==> config.mk <==
export PLATFORM = asap7
export DESIGN_NAME = random_delay_timer
export DESIGN_NICKNAME = d
export VERILOG_FILES = /design/src/rtl/standoff_pkg.sv /design/src/rtl/tick_gen.sv /design/src/rtl/random_delay_timer.sv
export SDC_FILE = /design/constraint.sdc
export NUM_CORES = 1
export LEC_CHECK = 0
export BUFFER_PORTS_ARGS = -buffer_cell BUFx2_ASAP7_75t_R
export CAP_MARGIN = 30
export CORE_AREA = 2 2 10.5 10.7
export CORNER = BC
export CTS_BUF_LIST = BUFx8_ASAP7_75t_R BUFx16f_ASAP7_75t_R
export DETAILED_ROUTE_END_ITERATION = 8
export DIE_AREA = 0 0 12.5 12.7
export PLACE_DENSITY = 0.69
export SETUP_SLACK_MARGIN = 50.0
export SLEW_MARGIN = 10
export SYNTH_ARGS = -nofsm -noshare
export SYNTH_HDL_FRONTEND = slang
export SYNTH_SLANG_ARGS = --single-unit
export TNS_END_PERCENT = 30
==> constraint.sdc <==
# times in ps, capacitances in fF
create_clock -name clk -period 237 [get_ports clk]
set_clock_uncertainty 15 [all_clocks]
set_input_delay 71.1 -clock clk [delete_from_list [all_inputs] [get_ports clk]]
set_output_delay 71.1 -clock clk [all_outputs]
set_load 1 [all_outputs]
==> src/rtl/standoff_pkg.sv <==
// Shared state encoding and width helpers for the random delay timer.
package standoff_pkg;

  typedef enum logic [2:0] {
    ST_IDLE    = 3'd0,
    ST_SEED    = 3'd1,
    ST_COLLECT = 3'd2,
    ST_WAIT    = 3'd3,
    ST_FIRE    = 3'd4
  } state_e;

  // Bits needed to count 0..span-1 (never less than one bit).
  function automatic int unsigned cnt_w(input int unsigned span);
    return (span <= 1) ? 1 : $clog2(span);
  endfunction

  // Bits needed to hold min_ticks + 2^rand_bits - 1 without wrap.
  function automatic int unsigned tick_cnt_w(input int unsigned min_ticks,
                                             input int unsigned rand_bits);
    return cnt_w(min_ticks + (1 << rand_bits));
  endfunction

endpackage

==> src/rtl/tick_gen.sv <==
// Prescaler: counts 0..TICK_DIV-1 while enabled and flags the last count.
module tick_gen
  import standoff_pkg::*;
#(
  parameter int unsigned TICK_DIV = 100000
) (
  input  logic clk,
  input  logic reset,
  input  logic clear,
  output logic tick
);

  localparam int unsigned PRE_W = cnt_w(TICK_DIV);
  localparam logic [PRE_W-1:0] LAST = PRE_W'(TICK_DIV - 1);

  logic [PRE_W-1:0] cnt;

  always_ff @(posedge clk) begin
    if (!reset || clear) begin
      cnt <= '0;
    end else if (cnt == LAST) begin
      cnt <= '0;
    end else begin
      cnt <= cnt + 1'b1;
    end
  end

  assign tick = !clear && (cnt == LAST);

endmodule

==> src/rtl/random_delay_timer.sv <==
// Seeds an LFSR, collects RAND_BITS random bits, waits (MIN_TICKS + value)
// ticks, then pulses draw for one cycle.
module random_delay_timer
  import standoff_pkg::*;
#(
  parameter int unsigned TICK_DIV  = 100000,
  parameter int unsigned MIN_TICKS = 1000,
  parameter int unsigned RAND_BITS = 4
) (
  input  logic                 clk,
  input  logic                 reset,
  input  logic                 start,
  input  logic                 abort,
  input  logic                 rnd_bit,
  output logic                 lfsr_load,
  output logic                 busy,
  output logic                 draw,
  output logic [RAND_BITS-1:0] rnd_value
);

  localparam int unsigned BIT_W  = cnt_w(RAND_BITS);
  localparam int unsigned TCNT_W = tick_cnt_w(MIN_TICKS, RAND_BITS);

  state_e               state_q;
  state_e               state_d;
  logic [BIT_W-1:0]     bit_cnt;
  logic [TCNT_W-1:0]    tick_cnt;
  logic [RAND_BITS-1:0] rnd_shift;
  logic                 tick;
  logic                 tick_clear;
  logic                 last_bit;
  logic                 last_tick;
  logic                 lfsr_load_d;
  logic                 busy_d;
  logic                 draw_d;

  assign tick_clear = (state_q != ST_WAIT);
  assign rnd_shift  = (rnd_value << 1) | RAND_BITS'(rnd_bit);
  assign last_bit   = (bit_cnt == BIT_W'(RAND_BITS - 1));
  assign last_tick  = tick && (tick_cnt == TCNT_W'(1));

  tick_gen #(.TICK_DIV(TICK_DIV)) u_tick_gen (
    .clk  (clk),
    .reset(reset),
    .clear(tick_clear),
    .tick (tick)
  );

  // Next state and registered-output decode; abort beats start in IDLE.
  always_comb begin
    state_d     = state_q;
    lfsr_load_d = 1'b0;
    busy_d      = 1'b0;
    draw_d      = 1'b0;
    case (state_q)
      ST_IDLE:    if (start && !abort) state_d = ST_SEED;
      ST_SEED:    state_d = abort ? ST_IDLE : ST_COLLECT;
      ST_COLLECT: begin
        if (abort)         state_d = ST_IDLE;
        else if (last_bit) state_d = ST_WAIT;
      end
      ST_WAIT: begin
        if (abort)          state_d = ST_IDLE;
        else if (last_tick) state_d = ST_FIRE;
      end
      ST_FIRE:    state_d = ST_IDLE;
      default:    state_d = ST_IDLE;
    endcase
    lfsr_load_d = (state_d == ST_SEED);
    busy_d      = (state_d != ST_IDLE);
    draw_d      = (state_d == ST_FIRE);
  end

  always_ff @(posedge clk) begin
    if (!reset) begin
      state_q   <= ST_IDLE;
      lfsr_load <= 1'b0;
      busy      <= 1'b0;
      draw      <= 1'b0;
      bit_cnt   <= '0;
      tick_cnt  <= '0;
      rnd_value <= '0;
    end else begin
      state_q   <= state_d;
      lfsr_load <= lfsr_load_d;
      busy      <= busy_d;
      draw      <= draw_d;

      // An aborted collect keeps whatever bits were already shifted in.
      if (state_q == ST_COLLECT && !abort) begin
        rnd_value <= rnd_shift;
        bit_cnt   <= bit_cnt + 1'b1;
      end else begin
        bit_cnt   <= '0;
      end

      // Load on WAIT entry using the value that includes the final bit.
      if (state_d != ST_WAIT) begin
        tick_cnt <= '0;
      end else if (state_q != ST_WAIT) begin
        tick_cnt <= TCNT_W'(MIN_TICKS) + TCNT_W'(rnd_shift);
      end else if (tick) begin
        tick_cnt <= tick_cnt - 1'b1;
      end
    end
  end

endmodule

# Word-level counts from Yosys, hierarchy flattened
# Cells that the tools add are included.
dict set report classes {
  add_sub_neg 4
  n_eq_ne 10
  n_mux 9
  bitwise_logic 2
  n_reduce_logical 14
}
# operator n
set ops {}
lappend ops {{10-bit two-way mux} 2}
lappend ops {{17-bit by 1-bit adder with 17-bit output, second input constant} 1}
lappend ops {{17-bit equality test, second input constant} 1}
lappend ops {{3-bit two-way mux} 5}
lappend ops {{3-bit one-hot mux with 4 select lines} 1}
lappend ops {{10-bit by 1-bit equality test with 1-bit output, second input constant} 1}
lappend ops {{10-bit by 1-bit subtractor with 10-bit output, second input constant} 1}
lappend ops {{6-bit by 5-bit adder with 7-bit output, first input constant} 1}
lappend ops {{3-bit by 1-bit equality test with 1-bit output, second input constant} 2}
lappend ops {{3-bit by 2-bit equality test with 1-bit output, second input constant} 2}
lappend ops {{3-bit by 2-bit inequality test with 1-bit output, second input constant} 2}
lappend ops {{1-bit logical AND} 4}
lappend ops {{4-bit by 1-bit OR with 4-bit output} 1}
lappend ops {{2-bit OR reduction} 2}
lappend ops {{3-bit equality test, second input constant} 1}
lappend ops {{1-bit logical NOT} 3}
lappend ops {{3-bit logical NOT} 1}
lappend ops {{3-bit nonzero test} 1}
lappend ops {{2-bit by 1-bit adder with 2-bit output, second input constant} 1}
lappend ops {{2-bit equality test, second input constant} 1}
lappend ops {{2-bit two-way mux} 1}
lappend ops {{2-bit AND reduction} 1}
lappend ops {{2-bit nonzero test} 1}
lappend ops {{1-bit logical OR} 1}
lappend ops {{1-bit inverter} 1}
dict set report word_totals {
  reg_bits 39
  input_bits 5
  out_inout_bits 7
  word_cells 47
}

# Longest topological paths before layout
# Gate-level depths: netlist of run 1.
dict set report depth {
  depth_word 9
  ltp_mapped 7
  mapped_depth_nobuf 5
}

# Cells and area by module
# From an unflattened synthesis of run 1, not the netlist that was laid out.
dict set report unflattened {
  cells_unflattened 190
  area_unflattened_um2 26.229
}
# mod instances cells_each area_each_um2 seq_area_each_um2
set modules_own_cells {}
lappend modules_own_cells {random_delay_timer 1 108 14.974 6.124}
lappend modules_own_cells {tick_gen 1 82 11.256 4.957}

# Worst setup path before layout of run 1
# No wires, ideal clock.
dict set report synth_timing {
  path_type {reg-to-reg}
  startpoint {register u_tick_gen.cnt[1]}
  endpoint {register u_tick_gen.cnt[14]}
  setup_time_ps 14.9
  t_arrival_ps 210.6
  required_time_ps 207.1
  setup_slack_ps -3.5
  path_stages_with_launch 7
  path_buffers 1
  period_less_slack_ps 240.5
  cell_sequence {DFFHQNx1 BUFx6f OR4x2 OR5x2 OR4x2 XOR2x2 AND2x4}
}
dict set report synth_via {
  elab_chain_cells 2
  elab_cells_between_ends 3
  cone_classes {add/sub (1); eq/ne (1); reduce/logical (1)}
}
# element line
set synth_lines {}
lappend synth_lines {{start: declaration} tick_gen.sv:16} ;# logic [PRE_W-1:0] cnt;
lappend synth_lines {{start signal: assignment} tick_gen.sv:24} ;# cnt <= cnt + 1'b1;
lappend synth_lines {{parallel branches: the longest is 2 deep, another holds 17-bit by 1-bit adder with 17-bit output} --}
# Parallel ways; which one is timed is not known.
# A chain may end at the register's enable or synchronous reset.

# Final worst setup path of run 1
dict set report layout_timing {
  startpoint {register u_tick_gen.cnt[3]}
  endpoint {register u_tick_gen.cnt[14]}
}
# The elaborated chain is that of the path after synthesis.

==> results of run 1 <==
## layer usage
| metal | part of all wire [%] | up-vias |
|---|---|---|
| M7 | 0 | - |
| M6 | 0 | 0 |
| M5 | 1.9 | 0 |
| M4 | 6.2 | 14 |
| M3 | 48 | 73 |
| M2 | 43 | 1117 |
| M1 | - | 864 |
## sequential cells by signal, summed over array words and instances (netlist names)
name,flops
u_tick_gen.cnt,17
tick_cnt,10
rnd_value,4
bit_cnt,2
state_q,2
busy,1
draw,1
lfsr_load,1
## worst register-to-register path, stage by stage (launching register included)
cell      delay, ps
DFFHQNx1         38
OR4x2            37
OR5x2            37
OR4x2            36
XOR2x2           27
AND2x4           13
## metrics by stage
stage	worst slack, ps	instances	hold WS [ps]	area, sq um
final	29.0	328	28.3	36.0
after global placement	14.2	296	28.4	31.4
after detailed placement	13.1	296	28.4	31.4
after floorplan	-1.36	212	24.7	27.9
after CTS	27.0	322	28.9	35.1
after global routing	24.4	328	29.9	36.0
## cell usage after synthesis
| library cell | number | area share [%] |
|---|---|---|
| DFFHQNx1 | 38 | 40 |
| AND2x2 | 7 | 2.2 |
| AND5x1 | 9 | 3.8 |
| OR2x2 | 4 | 1.3 |
| XOR2x2 | 4 | 2.3 |
| BUFx6f | 2 | 1.1 |
| OA33x2 | 1 | 0.53 |
| OR3x4 | 1 | 0.48 |
| OA211x2 | 8 | 3.4 |
| OR4x2 | 2 | 0.85 |
| OR4x1 | 5 | 1.8 |
| NAND3x1 | 4 | 2.3 |
| XNOR2x1 | 1 | 0.63 |
| OA21x2 | 1 | 0.37 |
| OR5x2 | 1 | 0.48 |
| AND4x1 | 13 | 4.8 |
| AND3x1 | 23 | 7.3 |
| INVx1 | 23 | 3.6 |
| NAND2x1 | 21 | 6.7 |
| OR3x1 | 7 | 2.2 |
| XNOR2x2 | 1 | 0.58 |
| AND2x4 | 2 | 1.1 |
| OAI21x1 | 5 | 2.1 |
| NOR2x1 | 5 | 1.6 |
| AO21x1 | 7 | 2.2 |
| AND3x2 | 1 | 0.37 |
| AO32x1 | 1 | 0.42 |
| NOR3x1 | 1 | 0.58 |
| AOI21x1 | 1 | 0.42 |
| AO221x1 | 1 | 0.53 |
| BUFx2 | 8 | 2.1 |
| OR2x4 | 1 | 0.42 |
| OR5x1 | 3 | 1.3 |
## report_power, final
| part | switching [mW] | total, mW | internal (mW) |
|---|---|---|---|
| registers | 0.00106 | 0.245 | 0.244 |
| clock network | 0.0954 | 0.234 | 0.138 |
| logic | 0.00660 | 0.0123 | 0.00567 |
| total | 0.103 | 0.491 | 0.388 |
## placed cells by master, fill, tap and decap left out, drive strengths merged, types with 2 or more instances in the layout
master,n
AO21,7
DFFHQN,38
OR4,7
AND2,9
OR3,8
OR2,5
XOR2,4
OA211,8
AND5,9
AND3,24
XNOR2,2
NOR2,5
NAND2,21
OAI21,6
OR5,4
BUF,61
AND4,13
INV,25
NAND3,4
## kinds of logic (layout without fill, tap and decap cells)
group	Yosys count	after routing	synth area share (%)
XOR/XNOR	6	6	3.54
AND/OR/NAND/NOR	110	110	39.5
flip-flops	38	38	40.1
buffers and inverters	33	86	6.81
AO/OA/AOI/OAI	25	26	9.98
## area by class of cell
| class | count | area (sq um) | area share (%) |
|---|---|---|---|
| clock inverter | 2 | 0.160 | 0.446 |
| timing repair buffer | 55 | 4.83 | 13.4 |
| sequential | 38 | 11.1 | 30.8 |
| inverter | 23 | 1.02 | 2.84 |
| clock buffer | 6 | 1.20 | 3.32 |
| tap | 62 | 1.81 | 5.02 |
| multi-input combinational | 142 | 15.9 | 44.1 |
## worst min path at each step
stage	to	slack, ps	cells past startpoint
3_5_place_dp	bit_cnt[0]$_SDFF_PN0_	28	1
3_3_place_gp	bit_cnt[0]$_SDFF_PN0_	28	1
4_1_cts	bit_cnt[0]$_SDFF_PN0_	29	1
6_report	bit_cnt[0]$_SDFF_PN0_	28	1
2_1_floorplan	bit_cnt[0]$_SDFF_PN0_	25	1
5_1_grt	bit_cnt[0]$_SDFF_PN0_	30	1
## timing repair
item / CTS / global route
gates resized for setup: 9 / 5
pin swaps: 13 / 7
hold buffers: 0 / 0
cloned: 1 / 0
setup endpoints to repair: 34 / 34
setup buffers: 17 / 6
==> run_results.csv, run 1 <==
group,metric,value,unit
setup_path,timing.rr.end,"u_tick_gen.cnt[14]$_SDFF_PP0_",
place,gp_congestion,0.527,
floorplanning,die_h,12.7,microns
detailed_routing,first_pass_iters,3,
setup_path,worstSetupEndpoint,"u_tick_gen.cnt[14]$_SDFF_PP0_",
logic_synthesis,synth_warnings,1,
floorplanning,std_cell_rows,31,
clock_tree,path_clk_slew,14,ps
clock_tree,clock_sinks,38,
sta,relSlewSlack,88.2,%
setup_path,critical_path_class,"register to register",
floorplanning,core,70.5,sq um
setup_path,cp.required,253,ps
sta,fin_crit_sh,87.8,%
detailed_routing,final_antenna_net_count,0,
sta,rsz0062_at_grt,"yes",
floorplanning,start_util,39.1,%
floorplanning,die_w,12.5,microns
setup_path,cp_num_buf_inv,0,
setup_path,rr_startpoint,"u_tick_gen.cnt[3]$_SDFF_PP0_",
logic_synthesis,syn_nets,217,
setup_path,rrSetupSlack,29,ps
logic_synthesis,netlist_area,27.6,sq um
sta,drv_slew,0,
floorplanning,io_pins,12,
pwr,finalPower,0.491,mW
global_routing,grt_util_m3,8.02,%
global_routing,grt-ovfl-total,0,
detailed_routing,routed_wirelength,530,microns
pwr,p_per_area,13600,mW/mm^2
finish,fin_nets,270,
detailed_routing,wire_per_inst,1.62,microns
setup_path,startpoint,"u_tick_gen.cnt[3]$_SDFF_PP0_",
finish,drive_above_1_share,40.6,%
floorplanning,dieArea,159,sq um
setup_path,critical_path_arrival,224,ps
global_routing,gr-usage-m4,1.30,%
logic_synthesis,synthDistinctLibCells,33,
setup_path,crit_path_cell_trace,"OR4x2 > OR5x2 > OR4x2 > XOR2x2 > AND2x4",
clock_tree,cts-root-buf,"BUFx8",
finish,area_delta_synth_final,30.4,%
finish,fin_util,51.1,%
detailed_routing,wl_m3,256,microns
finish,num-fill-cells,368,
clock_tree,cts_inserted_buffers,5,
setup_path,path_max_fanout,3,
sta,max_freq,4810,MHz
sta,fin_crit,208,ps
logic_synthesis,synth.avg_cell_area,0.130,sq um
global_routing,grt.busiest_layer,"M2",
clock_tree,clockBufferDepth,2,
logic_synthesis,ys_seq_area_share,40.1,%
detailed_routing,drt_iter0_drc,57,
setup_path,cp_common_cell,"OR4x2",
hold_path,hold_class,"register to register",
detailed_routing,route.m4.wl,33,microns
hold_path,worstHoldStart,"bit_cnt[0]$_SDFF_PN0_",
setup_path,crit_family,"simple AND/OR/NAND/NOR gates",
clock_tree,cts_tree,"done",
logic_synthesis,ys_ff_latch,38,
global_routing,grt_pass1_wl,859,microns
setup_path,startpoint_type,"register",
run,max-cap-violations,0,
global_routing,grt_start_max_net_pins,18,
detailed_routing,drc_errors,0,
setup_path,end_kind,"register",
global_routing,track_usage,4.12,%
sta,setup_violations,0,
global_routing,grt_pass1_vias,1915,
detailed_routing,m2Wirelength,229,microns
sta,worst_pin_slew,37.8,ps
detailed_routing,vias_per_cell,6.30,
place,numPortBuffers,11,
setup_path,slowest_stage,"DFFHQNx1",
setup_path,cp_slowest_stage_delay,38,ps
detailed_routing,vias,2068,
pwr,peakVddDrop,0.00390,V
status,status,"complete, no violations",
place,dpl.hpwl,360,microns
global_routing,grt_use_m2,9.47,%
clock_tree,htreeDepth,2,
logic_synthesis,syn_inst,212,
sta,finalHoldViolCount,0,
setup_path,ff2ff_path_depth,5,
clock_tree,clock_latency,37,ps
finish,diodes,0,
sta,timing.setup.tns,0,ps
setup_path,worst-path-stages,5,
pwr,p_leak,26.6,nW
Note: power is estimated with default switching activity, not from simulation.
==> run 2, diff against run 1 <==
ABC_AREA = 1   (was default)
CORE_AREA = 2 2 10.7 10.9   (was 2 2 10.5 10.7)
DIE_AREA = 0 0 12.7 12.9   (was 0 0 12.5 12.7)
PLACE_DENSITY = 0.7   (was 0.69)
==> run_results.csv, run 2 <==
group,metric,value,unit
clock_tree,clock_sinks,38,
sta,drv_slew,0,
clock_tree,cts_inserted_buffers,5,
global_routing,track_usage,3.51,%
sta,finalHoldViolCount,0,
global_routing,grt_pass1_vias,1856,
logic_synthesis,ys_ff_latch,38,
detailed_routing,vias_per_cell,5.68,
logic_synthesis,synthSimpleGateAreaFrac,36.2,%
detailed_routing,drt_iter0_drc,44,
floorplanning,core,74.6,sq um
detailed_routing,vias,1949,
finish,largest-register,"u_tick_gen.cnt",
place,gp_congestion,0.547,
logic_synthesis,synth_top_area_cell,"DFFHQNx1",
logic_synthesis,ys_seq_area_share,37.5,%
floorplanning,die_w,12.7,microns
floorplanning,start_util,39.5,%
status,status,"complete, no violations",
detailed_routing,routed_wirelength,463,microns
logic_synthesis,synth-main-ff-cell,"DFFHQNx1",
finish,drive_above_1_share,29.7,%
detailed_routing,drc_errors,0,
logic_synthesis,synthTopCellsByArea,"DFFHQNx1 38%, NAND2x1 9.2%, NOR2x1 8.0%",
clock_tree,path_clk_slew,13,ps
logic_synthesis,netlist_area,29.5,sq um
setup_path,slowest_stage,"DFFHQNx1",
pwr,peakVddDrop,0.00370,V
global_routing,grt_start_max_net_pins,14,
place,dp.cells,317,
setup_path,cp.required,249,ps
setup_path,critical_path_arrival,211,ps
logic_synthesis,ys_top_cells_by_count,"38 x DFFHQNx1, 37 x INVx1, 31 x NAND2x1, 27 x NOR2x1, 20 x AND3x1",
setup_path,cp_slowest_stage_delay,45,ps
finish,fin_nets,283,
logic_synthesis,synth-xor-area-share,1.09,%
global_routing,grt-ovfl-total,0,
sta,timing.setup.tns,0,ps
finish,final_cell_mix,"36 x INVx1, 36 x DFFHQNx1, 30 x NAND2x1, 26 x NOR2x1, 21 x BUFx3",
floorplanning,die_h,12.9,microns
setup_path,cp_num_buf_inv,0,
sta,fin_crit_sh,84.0,%
clock_tree,cts-root-buf,"BUFx8",
logic_synthesis,syn_nets,245,
finish,largest_register_ffs,17,
sta,rsz0062_at_grt,"yes",
logic_synthesis,synth_top_area_share,37.5,%
detailed_routing,wl_m3,245,microns
pwr,p_per_area,13300,mW/mm^2
clock_tree,htreeDepth,2,
sta,relSlewSlack,85.3,%
hold_path,hold_class,"register to register",
setup_path,end_kind,"register",
sta,fin_crit,199,ps
finish,largestRegisters,"u_tick_gen.cnt: 17 flops, tick_cnt: 10 flops, rnd_value: 4 flops",
logic_synthesis,synth.most_common_cell,"DFFHQNx1",
finish,fin_util,47.4,%
clock_tree,cts_tree,"done",
sta,worst_pin_slew,46.9,ps
logic_synthesis,synth_compound_area_share,17.5,%
place,numPortBuffers,11,
setup_path,cp_common_cell,"NAND2x2",
setup_path,crit_path_cell_trace,"NOR2x2 > NAND2x2 > NOR2x2 > NAND3x2 > OAI21x1 > NAND2x2 > NAND2x2 > AOI21x1",
setup_path,crit_family,"simple AND/OR/NAND/NOR gates",
sta,hold_slack,23.7,ps
clock_tree,clockBufferDepth,2,
finish,diodes,0,
sta,setup_violations,0,
finish,area_delta_synth_final,19.9,%
detailed_routing,wire_per_inst,1.35,microns
sta,max_freq,5020,MHz
logic_synthesis,synth_comb_area_leader,"simple AND/OR/NAND/NOR gates",
logic_synthesis,async_reset_ff_share,0,%
global_routing,grt_pass1_wl,774,microns
logic_synthesis,synthDistinctLibCells,24,
place,dpl.hpwl,323,microns
detailed_routing,m2Wirelength,183,microns
logic_synthesis,synth.avg_cell_area,0.123,sq um
clock_tree,clock_latency,37,ps
pwr,p_leak,24.1,nW
pwr,finalPower,0.471,mW
floorplanning,dieArea,164,sq um
detailed_routing,first_pass_iters,4,
floorplanning,std_cell_rows,32,
logic_synthesis,syn_inst,240,
detailed_routing,final_antenna_net_count,0,
setup_path,startpoint_type,"register",
detailed_routing,route.m4.wl,20,microns
finish,stdcell_count,343,
setup_path,critical_path_class,"register to register",
logic_synthesis,synth_warnings,1,
floorplanning,io_pins,12,
logic_synthesis,synthAdderAreaFrac,0,%
run,max-cap-violations,0,
setup_path,path_max_fanout,6,
## run 2: cell types whose count changed after synthesis, sizes merged, moves of 7 or more
cell / change
NAND2: +15
NOR2: +25
AOI21: +18
OA21: +9
OR3: -7
OA211: -8
AND4: -12
AND5: -8
INV: +15
## run 2: where the power goes
part	internal, mW	switching, mW	total, mW
registers	0.244	0.000682	0.245
clock network	0.119	0.0914	0.210
logic	0.00714	0.00853	0.0157
total	0.370	0.101	0.471
## run 2: timing repair
item / in CTS / in global routing
setup buffers: 8 / 8
setup endpoints to repair: 34 / 34
hold buffers: 0 / 0
pin swaps: 8 / 5
cloned: 1 / 1
gates resized for setup: 5 / 4
## run 2: area by class of cell
class | instances | area, sq um
fillers | 372 | 39.3
multi-input cells | 160 | 16.4
flip-flops and latches | 38 | 11.1
repair buffers | 35 | 3.08
well taps | 64 | 1.87
inverters | 38 | 1.69
clock buffers | 6 | 1.05
clock inverters | 2 | 0.146
## run 2: path summary, 6_finish.rpt
check,startpoint,endpoint,slack (ps),depth (start not counted)
setup reg to reg,u_tick_gen.cnt[1]$_SDFF_PP0_,tick_cnt[6]$_SDFFE_PP0P_,38,8
setup / recovery,u_tick_gen.cnt[1]$_SDFF_PP0_,tick_cnt[6]$_SDFFE_PP0P_,38,8
hold reg to reg,u_tick_gen.cnt[11]$_SDFF_PP0_,u_tick_gen.cnt[11]$_SDFF_PP0_,24,1
hold / removal,u_tick_gen.cnt[11]$_SDFF_PP0_,u_tick_gen.cnt[11]$_SDFF_PP0_,24,1
## run 2: routing by layer
| layer | share of wire (%) | track usage (%) |
|---|---|---|
| M2 | 40 | 7.23 |
| M3 | 53 | 7.31 |
| M4 | 4.3 | 1.22 |
| M5 | 2.8 | 1.22 |
| M6 | 0 | 0 |
| M7 | 0 | 0 |
## run 2: worst reg2reg max path: stages (launching register included)
cell,delay (ps)
DFFHQNx1,45
NOR2x2,15
NAND2x2,12
NOR2x2,17
NAND3x2,23
OAI21x1,16
NAND2x2,18
NAND2x2,15
AOI21x1,15
## run 2: cell families (layout without fill, tap and decap cells)
group,after synthesis,in the layout
XOR/XNOR,2,2
flip-flops,38,38
buffers and inverters,43,81
AND/OR/NAND/NOR,109,110
AO/OA/AOI/OAI,48,48
## run 2: stage by stage
step | instance area (sq um) | worst slack [ps]
after floorplan | 29.5 | 29.8
after global placement | 32.2 | 23.4
final | 35.4 | 37.9
after global routing | 35.4 | 28.5
after CTS | 34.5 | 33.1
after detailed placement | 32.2 | 21.1
==> run 3, diff against run 2 <==
ABC_AREA = 0   (was 1)
CORE_AREA = 2 2 10.5 10.7   (was 2 2 10.7 10.9)
DIE_AREA = 0 0 12.5 12.7   (was 0 0 12.7 12.9)
PLACE_DENSITY = 0.69   (was 0.7)
clock period = 160 ps   (was 237 ps; I/O delays follow)
==> run_results.csv, run 3 (same netlist as run 1, synthesis figures left out) <==
group,metric,value,unit
status,status,"finished, violations left",
status,violations,"negative setup slack",
finish,final_common_cell,"BUFx3",
hold_path,hold_class,"input port to register",
clock_tree,cts-root-buf,"BUFx8",
floorplanning,start_util,39.1,%
clock_tree,cts_tree,"done",
detailed_routing,drc_errors,0,
pwr,p_per_area,18600,mW/mm^2
global_routing,grt_start_max_net_pins,15,
floorplanning,std_cell_rows,31,
finish,final_cell_mix,"70 x BUFx3, 38 x DFFHQNx1, 21 x NAND2x1, 19 x INVx1, 18 x AND3x1",
finish,fin_util,54.4,%
setup_path,critical_path_class,"register to register",
global_routing,grt_pass1_vias,2138,
detailed_routing,drt_iter0_drc,58,
sta,fin_crit,209,ps
finish,drive_above_1_share,47.1,%
floorplanning,dieArea,159,sq um
setup_path,end_kind,"register",
setup_path,cp_slowest_stage_delay,44,ps
floorplanning,die_h,12.7,microns
sta,relSlewSlack,86.7,%
finish,diodes,0,
detailed_routing,wl_m3,303,microns
pwr,finalPower,0.713,mW
finish,largestRegisters,"u_tick_gen.cnt: 17 flops, tick_cnt: 10 flops, rnd_value: 4 flops",
detailed_routing,vias,2252,
setup_path,slowest_stage,"OR5x2",
sta,timing.setup.tns,-1099,ps
finish,fin_nets,294,
floorplanning,die_w,12.5,microns
place,place_ws,-57.7,ps
global_routing,grt_pass1_wl,943,microns
pwr,p_leak,29.6,nW
floorplanning,io_pins,12,
setup_path,cp.required,174,ps
setup_path,startpoint_type,"register",
global_routing,track_usage,4.44,%
detailed_routing,routed_wirelength,572,microns
setup_path,critical_path_arrival,223,ps
place,numPortBuffers,11,
detailed_routing,route.m4.wl,35,microns
setup_path,cp_num_buf_inv,0,
detailed_routing,m2Wirelength,219,microns
sta,rsz0062_at_grt,"yes",
detailed_routing,first_pass_iters,4,
sta,setup_violations,36,
setup_path,crit_path_cell_trace,"OR4x1 > OR5x2 > OR4x2 > XOR2x2 > AND2x4",
detailed_routing,final_antenna_net_count,0,
clock_tree,htreeDepth,2,
clock_tree,clock_sinks,38,
sta,fin_ws,-48.8,ps
detailed_routing,wire_per_inst,1.63,microns
sta,max_freq,4790,MHz
setup_path,path_max_fanout,4,
detailed_routing,vias_per_cell,6.42,
place,dpl.hpwl,410,microns
clock_tree,path_clk_slew,12,ps
clock_tree,clock_latency,36,ps
sta,drv_slew,0,
floorplanning,core,70.5,sq um
finish,area_delta_synth_final,38.9,%
sta,finalHoldViolCount,0,
setup_path,crit_family,"simple AND/OR/NAND/NOR gates",
place,gp_congestion,0.568,
pwr,peakVddDrop,0.00517,V
sta,fin_crit_sh,131,%
sta,worst_pin_slew,42.6,ps
finish,largest_register_ffs,17,
run,max-cap-violations,0,
global_routing,grt-ovfl-total,0,
finish,largest-register,"u_tick_gen.cnt",
sta,hold_slack,24.6,ps
clock_tree,cts_inserted_buffers,5,
clock_tree,clockBufferDepth,2,
-- run 3: cell count changes in the layout (fill, tap and decap cells not counted), sizes merged, moves of 6 or more --
cell,previous run,this run
AND4,1,13
NAND2,37,21
OA21,10,1
AND5,1,9
BUF,41,84
INV,40,24
OR4,1,7
AOI21,19,1
AND3,20,26
OA211,0,8
NOR2,30,5
OR3,1,8
-- run 3: cell type report --
type | count | area (sq um)
Tap cell | 62 | 1.81
Fill cell | 327 | 32.2
Clock buffer | 6 | 1.20
Inverter | 23 | 1.08
Timing Repair Buffer | 78 | 7.07
Sequential cell | 38 | 11.1
Multi-Input combinational cell | 143 | 16.1
Clock inverter | 1 | 0.0437
-- run 3: path summary, 6_finish.rpt --
path	startpoint	end	slack, ps	cells past startpoint
max	u_tick_gen.cnt[6]$_SDFF_PP0_	u_tick_gen.cnt[14]$_SDFF_PP0_	-49	5
min	start	lfsr_load$_SDFF_PN0_	25	3
max reg2reg	u_tick_gen.cnt[6]$_SDFF_PP0_	u_tick_gen.cnt[14]$_SDFF_PP0_	-49	5
min reg2reg	bit_cnt[0]$_SDFF_PN0_	bit_cnt[0]$_SDFF_PN0_	27	1
-- run 3: power breakdown --
| part | leakage, nW | internal, mW | switching, mW |
|---|---|---|---|
| Sequential | 6.26 | 0.362 | 0.00150 |
| Clock | 1.10 | 0.199 | 0.125 |
| Combinational | 22.3 | 0.0138 | 0.0120 |
| Total | 29.6 | 0.575 | 0.138 |
-- run 3: stage by stage --
stage               std cells  instance area (sq um)
finish                    351                   38.3
global placement          333                   34.7
global route              351                   38.3
floorplan                 212                   27.9
detailed placement        333                   34.7
CTS                       347                   37.8
-- run 3: timing repair --
action	in CTS	in global routing
hold buffers	0	0
pin swaps	27	16
endpoints found under the setup margin	45	45
setup buffers	5	4
gates cloned	2	0
resized for setup	24	6
-- run 3: metal layers --
| layer | global-route usage, % | part of all wire, % | vias up |
|---|---|---|---|
| M1 | - | - | 913 |
| M2 | 9.45 | 38 | 1229 |
| M3 | 9.30 | 53 | 94 |
| M4 | 1.53 | 6.1 | 16 |
| M5 | 1.14 | 2.3 | 0 |
| M6 | 0 | 0 | 0 |
| M7 | 0 | 0 | - |
-- run 3: worst register-to-register path: stages (launching register included) --
cell and delay (ps):
DFFHQNx1 38, OR4x1 30, OR5x2 44, OR4x2 35, XOR2x2 27, AND2x4 13
